[src/rtl/multicycle_ctrl.sv]
// Multicycle processor control FSM; JALR path enabled by MULTICYCLE_CTRL_JALR_EN.
// Latency: lw 5, sw/R/I/jal 4, beq 3 cycles (jalr 5) with mem_ready held high.
// Backpressure: FETCH, MEMREAD and MEMWRITE hold until mem_ready; other states ignore it.
module multicycle_ctrl (
    input  logic       clk,
    input  logic       rst_n,
    input  logic [6:0] op,
    input  logic       zero,
    input  logic       mem_ready,
    output logic       mem_req,
    output logic       AdrSrc,
    output logic       IRWrite,
    output logic       PCWrite,
    output logic       RegWrite,
    output logic       MemWrite,
    output logic [1:0] ALUSrcA,
    output logic [1:0] ALUSrcB,
    output logic [1:0] ResultSrc,
    output logic [1:0] ALUOp,
    output logic       instr_done,
    output logic       illegal
);

    localparam logic [6:0] OP_LW   = 7'b0000011;
    localparam logic [6:0] OP_SW   = 7'b0100011;
    localparam logic [6:0] OP_R    = 7'b0110011;
    localparam logic [6:0] OP_I    = 7'b0010011;
    localparam logic [6:0] OP_BEQ  = 7'b1100011;
    localparam logic [6:0] OP_JAL  = 7'b1101111;
`ifdef MULTICYCLE_CTRL_JALR_EN
    localparam logic [6:0] OP_JALR = 7'b1100111;
`endif

    typedef enum logic [3:0] {
        FETCH    = 4'd0,
        DECODE   = 4'd1,
        MEMADR   = 4'd2,
        MEMREAD  = 4'd3,
        MEMWB    = 4'd4,
        MEMWRITE = 4'd5,
        EXECR    = 4'd6,
        EXECI    = 4'd7,
        ALUWB    = 4'd8,
        BEQ      = 4'd9,
`ifdef MULTICYCLE_CTRL_JALR_EN
        JAL      = 4'd10,
        JALR     = 4'd11,
        JALRPC   = 4'd12
`else
        JAL      = 4'd10
`endif
    } state_t;

    state_t state_q, state_d;

    always_ff @(posedge clk or negedge rst_n) begin
        if (!rst_n) state_q <= FETCH;
        else        state_q <= state_d;
    end

    always_comb begin
        state_d    = state_q;
        mem_req    = 1'b0;
        AdrSrc     = 1'b0;
        IRWrite    = 1'b0;
        PCWrite    = 1'b0;
        RegWrite   = 1'b0;
        MemWrite   = 1'b0;
        ALUSrcA    = 2'b00;
        ALUSrcB    = 2'b00;
        ResultSrc  = 2'b00;
        ALUOp      = 2'b00;
        instr_done = 1'b0;
        illegal    = 1'b0;

        case (state_q)
            FETCH: begin
                mem_req   = 1'b1;
                ALUSrcB   = 2'b10;
                ResultSrc = 2'b10;
                if (mem_ready) begin
                    IRWrite = 1'b1;
                    PCWrite = 1'b1;
                    state_d = DECODE;
                end
            end
            DECODE: begin
                ALUSrcA = 2'b01;
                ALUSrcB = 2'b01;
                case (op)
                    OP_LW, OP_SW: state_d = MEMADR;
                    OP_R:         state_d = EXECR;
                    OP_I:         state_d = EXECI;
                    OP_BEQ:       state_d = BEQ;
                    OP_JAL:       state_d = JAL;
`ifdef MULTICYCLE_CTRL_JALR_EN
                    OP_JALR:      state_d = JALR;
`endif
                    default: begin
                        illegal = 1'b1;
                        state_d = FETCH;
                    end
                endcase
            end
            MEMADR: begin
                ALUSrcA = 2'b10;
                ALUSrcB = 2'b01;
                state_d = (op == OP_LW) ? MEMREAD : MEMWRITE;
            end
            MEMREAD: begin
                mem_req = 1'b1;
                AdrSrc  = 1'b1;
                if (mem_ready) state_d = MEMWB;
            end
            MEMWB: begin
                ResultSrc  = 2'b01;
                RegWrite   = 1'b1;
                instr_done = 1'b1;
                state_d    = FETCH;
            end
            MEMWRITE: begin
                mem_req  = 1'b1;
                AdrSrc   = 1'b1;
                MemWrite = 1'b1;
                if (mem_ready) begin
                    instr_done = 1'b1;
                    state_d    = FETCH;
                end
            end
            EXECR: begin
                ALUSrcA = 2'b10;
                ALUOp   = 2'b10;
                state_d = ALUWB;
            end
            EXECI: begin
                ALUSrcA = 2'b10;
                ALUSrcB = 2'b01;
                ALUOp   = 2'b11;
                state_d = ALUWB;
            end
            ALUWB: begin
                RegWrite   = 1'b1;
                instr_done = 1'b1;
                state_d    = FETCH;
            end
            BEQ: begin
                ALUSrcA    = 2'b10;
                ALUOp      = 2'b01;
                PCWrite    = zero;
                instr_done = 1'b1;
                state_d    = FETCH;
            end
            JAL: begin
                ALUSrcA = 2'b01;
                ALUSrcB = 2'b10;
                PCWrite = 1'b1;
                state_d = ALUWB;
            end
`ifdef MULTICYCLE_CTRL_JALR_EN
            JALR: begin
                ALUSrcA = 2'b10;
                ALUSrcB = 2'b01;
                state_d = JALRPC;
            end
            JALRPC: begin
                ALUSrcA = 2'b01;
                ALUSrcB = 2'b10;
                PCWrite = 1'b1;
                state_d = ALUWB;
            end
`endif
            default: state_d = FETCH;
        endcase

        // Outputs are quiet while reset is held, even though the state already reads FETCH.
        if (!rst_n) begin
            state_d    = FETCH;
            mem_req    = 1'b0;
            AdrSrc     = 1'b0;
            IRWrite    = 1'b0;
            PCWrite    = 1'b0;
            RegWrite   = 1'b0;
            MemWrite   = 1'b0;
            ALUSrcA    = 2'b00;
            ALUSrcB    = 2'b00;
            ResultSrc  = 2'b00;
            ALUOp      = 2'b00;
            instr_done = 1'b0;
            illegal    = 1'b0;
        end
    end

endmodule

[config.mk]
export PLATFORM = ihp-sg13g2
export DESIGN_NAME = multicycle_ctrl
export DESIGN_NICKNAME = d
export VERILOG_FILES = /design/src/rtl/multicycle_ctrl.sv
export SDC_FILE = /design/constraint.sdc
export NUM_CORES = 1
export LEC_CHECK = 0
export BUFFER_PORTS_ARGS = -buffer_cell sg13g2_buf_1
export CORE_AREA = 30 30 93 96
export CTS_CLUSTER_SIZE = 4
export DETAILED_ROUTE_END_ITERATION = 7
export DIE_AREA = 0 0 123 126
export REMOVE_ABC_BUFFERS = 1
export SYNTH_ARGS = -nofsm -noshare
export SYNTH_HDL_FRONTEND = slang
export SYNTH_SLANG_ARGS = --single-unit
[constraint.sdc]
create_clock -name clk -period 1.19 [get_ports clk]
set_input_delay 0.119 -clock clk [delete_from_list [all_inputs] [get_ports clk]]
set_output_delay 0.119 -clock clk [all_outputs]
set_load 0.005 [all_outputs]
* Word-level counts from Yosys, hierarchy flattened
Cells that the tools add are included.
** Word-level totals
- Register bits after elaboration :: 4
- Bits in latches :: 0
- Bits in writable memories :: 0
- Memory bits (read-only) :: 0
- Input port bits :: 11
- Output and inout bits :: 16
- Word-level logic and storage cells :: 66
- Memories kept :: 0
** Operators by class
- $add $sub $neg :: 0
- $mul :: 0
- Div/mod/pow operators :: 0
- $lt $le $gt $ge :: 0
- Eq/ne operators :: 19
- Shift-type cells :: 0
- Multiplexer cells :: 33
- Bitwise logic cells :: 0
- Reductions and logical operators :: 13
** Operators by type and width (number)
- one-hot mux 4 bit (6 select lines) :: 1
- one-hot mux 4 bit (5 select lines) :: 1
- == test 4 x 3 -> 1 bit (second input constant) :: 4
- 2-to-1 mux 1 bit :: 16
- 2-to-1 mux 4 bit :: 4
- == test 7 x 6 -> 1 bit (second input constant) :: 2
- == test 7 bit (second input constant) :: 2
- == test 4 bit (second input constant) :: 3
- one-hot mux 2 bit (2 select lines) :: 3
- OR reduction 3 bit :: 4
- OR reduction 2 bit :: 5
- inequality test 3 bit (second input constant) :: 3
- == test 4 x 2 -> 1 bit (second input constant) :: 2
- 2-to-1 mux 2 bit :: 4
- == test 7 x 2 -> 1 bit (second input constant) :: 1
- == test 7 x 5 -> 1 bit (second input constant) :: 1
- one-hot mux 2 bit (3 select lines) :: 1
- OR reduction 6 bit :: 1
- == test 4 x 1 -> 1 bit (second input constant) :: 1
- logical NOT 4 bit :: 1
- OR reduction 4 bit :: 1
- 2-to-1 mux 3 bit :: 1
- one-hot mux 1 bit (3 select lines) :: 1
- AND reduction 3 bit :: 1
- one-hot mux 1 bit (2 select lines) :: 1

* Depth between registers and ports, before layout
- Word-level depth :: 5
- Depth in mapped cells :: 6
- Depth with buffers taken out :: 5

* Worst setup path before layout
No wires, ideal clock.
- Kind :: reg2reg
- Start :: register state_q[2]
- End :: register state_q[2]
- Setup time :: 0.120 ns
- Arrival time :: 0.855 ns
- Data required time :: 1.070 ns
- Setup slack :: 0.215 ns
- Stages on the path, launching flop included :: 7
- Path buffers :: 1
- Period minus slack after synthesis :: 0.975 ns
- Cell sequence :: dfrbpq_1 -> buf_16 -> xor2_1 -> a21oi_1 -> or3_1 -> a21oi_2 -> and4_1
** On the way
- Cells in the longest elaborated chain, start to end :: 4
- Elaborated cells on any way between the ends :: 15
- Classes of those cells :: eq/ne: 10; mux: 2; reduce/logical: 3
** Ends and longest elaborated chain
- from (decl) :: line 54 : state_t state_q, state_d;
- from (signal assigned) :: line 58 : else state_q <= state_d;
- == test 4 bit / == test 4 x 3 -> 1 bit (equally long branches) :: line 76 : case (state_q)
- OR reduction 3 bit (no source line)
- one-hot mux 4 bit (6 select lines) :: line 76
- 2-to-1 mux 4 bit :: line 176 : if (!rst_n) begin
Parallel ways exist; a longest one is shown, timed or not.
A chain may end at the register's enable or synchronous reset.

* Final worst setup path
- Start :: register state_q[1]
- End :: output port PCWrite
** On the way
- Cells in the longest elaborated chain, start to end :: 3
- Elaborated cells on any way between the ends :: 5
- Classes of those cells :: eq/ne: 2; mux: 2; reduce/logical: 1
** Ends and longest elaborated chain
- == test 4 bit / logical NOT 4 bit (equally long branches) :: line 76
- one-hot mux 1 bit (3 select lines) * :: line 76
- 2-to-1 mux 1 bit * :: line 176
- to (decl) :: line 13 : output logic PCWrite,
Every way passes the cells marked *; elsewhere a longest branch is shown, timed or not.

==> metrics.yaml <==
status: "finished clean"
grt_max_degree: 9
start_util: 0.268
path_buf_inv: 2
slowest_stage: "dfrbpq_2"
cts_tree: "built"
yosys_warnings: 1
nets: 144
grt_pass1_wl_um: 4820
post-route-util: 0.333
place_congestion: 0.499
yosysSeqAreaShare: 0.182
coreArea_um2: 4010
cp_data_arrival_time_ps: 990
synth_area_um2: 1070
netlist_instances: 95
max_freq_ghz: 0.905
wl_um: 3250
die_area_um2: 15500
p_int_uw: 278
antenna_cells: 0
drv_fanout: 0
switching_share: 0.265
stdcell_count: 131
slew_headroom: 0.883
regMostFlops: "state_q"
vias_per_cell: 6.13
critPathMaxStageDelay_ps: 240
required_ps: 1070
hp-start: "op[1]"
die_h_um: 126
cap_violations: 0
layout.cell_area.non_filler_um2: 1340
drtIter0Drc: 43
drc: 0
dp_cells: 126
setup_ws_ps: 84.5
clock_skew_ps: 5.45
io_buffers: 26
clkTransAtPathRegs_ps: 30
routedWlPerCell_um: 24.8
finalSetupViolations: 0
cts_buffers: 3
combinationalPowerShare: 0.266
powerDensity_nw_per_um2: 283
ir_drop_v: 0.00296
path_class: "reg2out"
vias: 803
finalCriticalPeriod_ps: 1110
final.period_utilization: 0.929
grt_usage: 0.0279
ys_ff_latch: 4
antenna_found_initial: 0
leakagePower_nw: 169
slew_violations: 0
cts_max_level: 1
r2r-start: "state_q[3]$_DFFE_PN0P_"
dp_hpwl_um: 2710
cp_max_fo: 8
firstDrtPassIters: 4
startpoint: "state_q[1]$_DFFE_PN0P_"
start_kind: "flip-flop"
clockRootBuffer: "buf_2"
drive_above_1_share: 0.115
synth_area_per_cell_um2: 11.3
num_tap_cells: 0
synth_cell_types: 29
grt-ovfl-total: 0
area_growth_syn_to_layout_pct: 24.3
switchingPower_uw: 100
top_regs: "state_q x4"
grt_pass1_vias: 760
final_antenna_net_count: 0
largest_reg_flops: 4
die-width_um: 123
clock_power_share: 0.226
finalHoldViolCount: 0
path_cells: "buf_2 -> and2_1 -> a21oi_1 -> o21ai_1 -> and3_1 -> buf_1"
cts_hold_buffers: 0
clk_latency_ps: 140
cts_sinks: 4
dp_worst_setup_slack_ps: 138
critPathTopFamily: "simple AND/OR/NAND/NOR gates"
cp-end-kind: "primary output"
core.rowCount: 17
tightest_slew_ps: 294
io_pins: 27
place_area_um2: 1260
p_seq_frac: 0.508
min_path_type: "in2reg"
cts_buffer_depth: 2
==> power by group through the flow <==
stage | Sequential (mW) | Combinational (mW) | Clock, mW
final | 0.192 | 0.100 | 0.0857
after detailed placement | 0.193 | 0.0976 | 0
after CTS | 0.191 | 0.0993 | 0.0872
after global routing | 0.192 | 0.111 | 0.0986
after floorplan | 0.195 | 0.0496 | 0
after global placement | 0.193 | 0.0958 | 0
==> worst paths after layout <==
| kind | endpoint | slack, ps | cells after the start |
|---|---|---|---|
| setup / recovery | PCWrite | 80 | 6 |
| hold / removal | state_q[1]$_DFFE_PN0P_ | 250 | 5 |
| setup reg to reg | state_q[2]$_DFFE_PN0P_ | 130 | 6 |
| hold reg to reg | state_q[3]$_DFFE_PN0P_ | 380 | 2 |
| max in group asynchronous | state_q[0]$_DFFE_PN0P_ | 750 | 2 |
| min in group asynchronous | state_q[2]$_DFFE_PN0P_ | 410 | 2 |
==> synthesized netlist by cell type (all sizes together) <==
master | count | share of area
nor2 | 15 | 0.10
a21oi | 11 | 0.098
nor3 | 11 | 0.10
nand2 | 7 | 0.051
inv | 6 | 0.032
and2 | 5 | 0.042
nand2b | 5 | 0.047
o21ai | 5 | 0.042
buf | 4 | 0.064
dfrbpq | 4 | 0.18
nand3 | 4 | 0.034
nor4 | 4 | 0.041
nand3b | 3 | 0.035
nand4 | 2 | 0.020
xor2 | 2 | 0.027
a21o | 1 | 0.012
and3 | 1 | 0.012
and4 | 1 | 0.014
mux2 | 1 | 0.017
nor2b | 1 | 0.0084
or2 | 1 | 0.0084
or3 | 1 | 0.012
==> metal layers <==
layer	vias up	routed length (µm)	GRT usage
Metal1	407	-	-
Metal4	0	80	0
Metal3	21	1480	0.0489
Metal2	375	1690	0.0645
Metal5	-	0	0
==> what timing repair did <==
item / CTS / global route
gates cloned: 0 / 0
setup buffers: 1 / 1
endpoints found under the setup margin: 2 / 7
gates resized for setup: 1 / 7
==> worst reg2reg max path: cells and delay by family (launching register included) <==
family | cells | stage delay [ps]
and+or+nand+nor | 5 | 580
DFF | 1 | 240
buffers and inverters | 1 | 110
==> cells by family (layout without fill, tap and decap cells) <==
| logic type | count (synthesis) | in the layout | share of synthesized area |
|---|---|---|---|
| AO/OA/AOI/OAI | 17 | 17 | 0.152 |
| XOR/XNOR | 2 | 2 | 0.0270 |
| buffers and inverters | 10 | 46 | 0.0963 |
| flip-flops | 4 | 4 | 0.182 |
| multiplexers | 1 | 1 | 0.0169 |
| AND/OR/NAND/NOR | 61 | 61 | 0.525 |
==> per-stage QoR <==
| stage | hold slack (ps) | power [mW] | TNS, ps |
|---|---|---|---|
| detailed placement | 388 | 0.291 | 0 |
| floorplan | 216 | 0.244 | 0 |
| global route | 253 | 0.402 | -8.72 |
| finish | 251 | 0.378 | 0 |
| global placement | 384 | 0.289 | 0 |
| CTS | 240 | 0.378 | 0 |
==> cells in the final DEF (no fill, tap or decap), drive strengths merged, types with 5 or more instances in the layout <==
cell,Yosys,layout
and2,5,5
buf,4,40
a21oi,11,11
nand2b,5,5
o21ai,5,5
nand2,7,7
inv,6,6
nor3,11,11
nor2,15,15
==> final cells by class <==
| type | count | area [µm²] |
|---|---|---|
| clock buffer | 3 | 27.2 |
| sequential | 4 | 200 |
| inverter | 6 | 34.5 |
| multi-input combinational | 81 | 787 |
| timing repair buffer | 37 | 287 |
| fill | 290 | 2670 |
No activity file was read; power rests on OpenSTA's default activity.
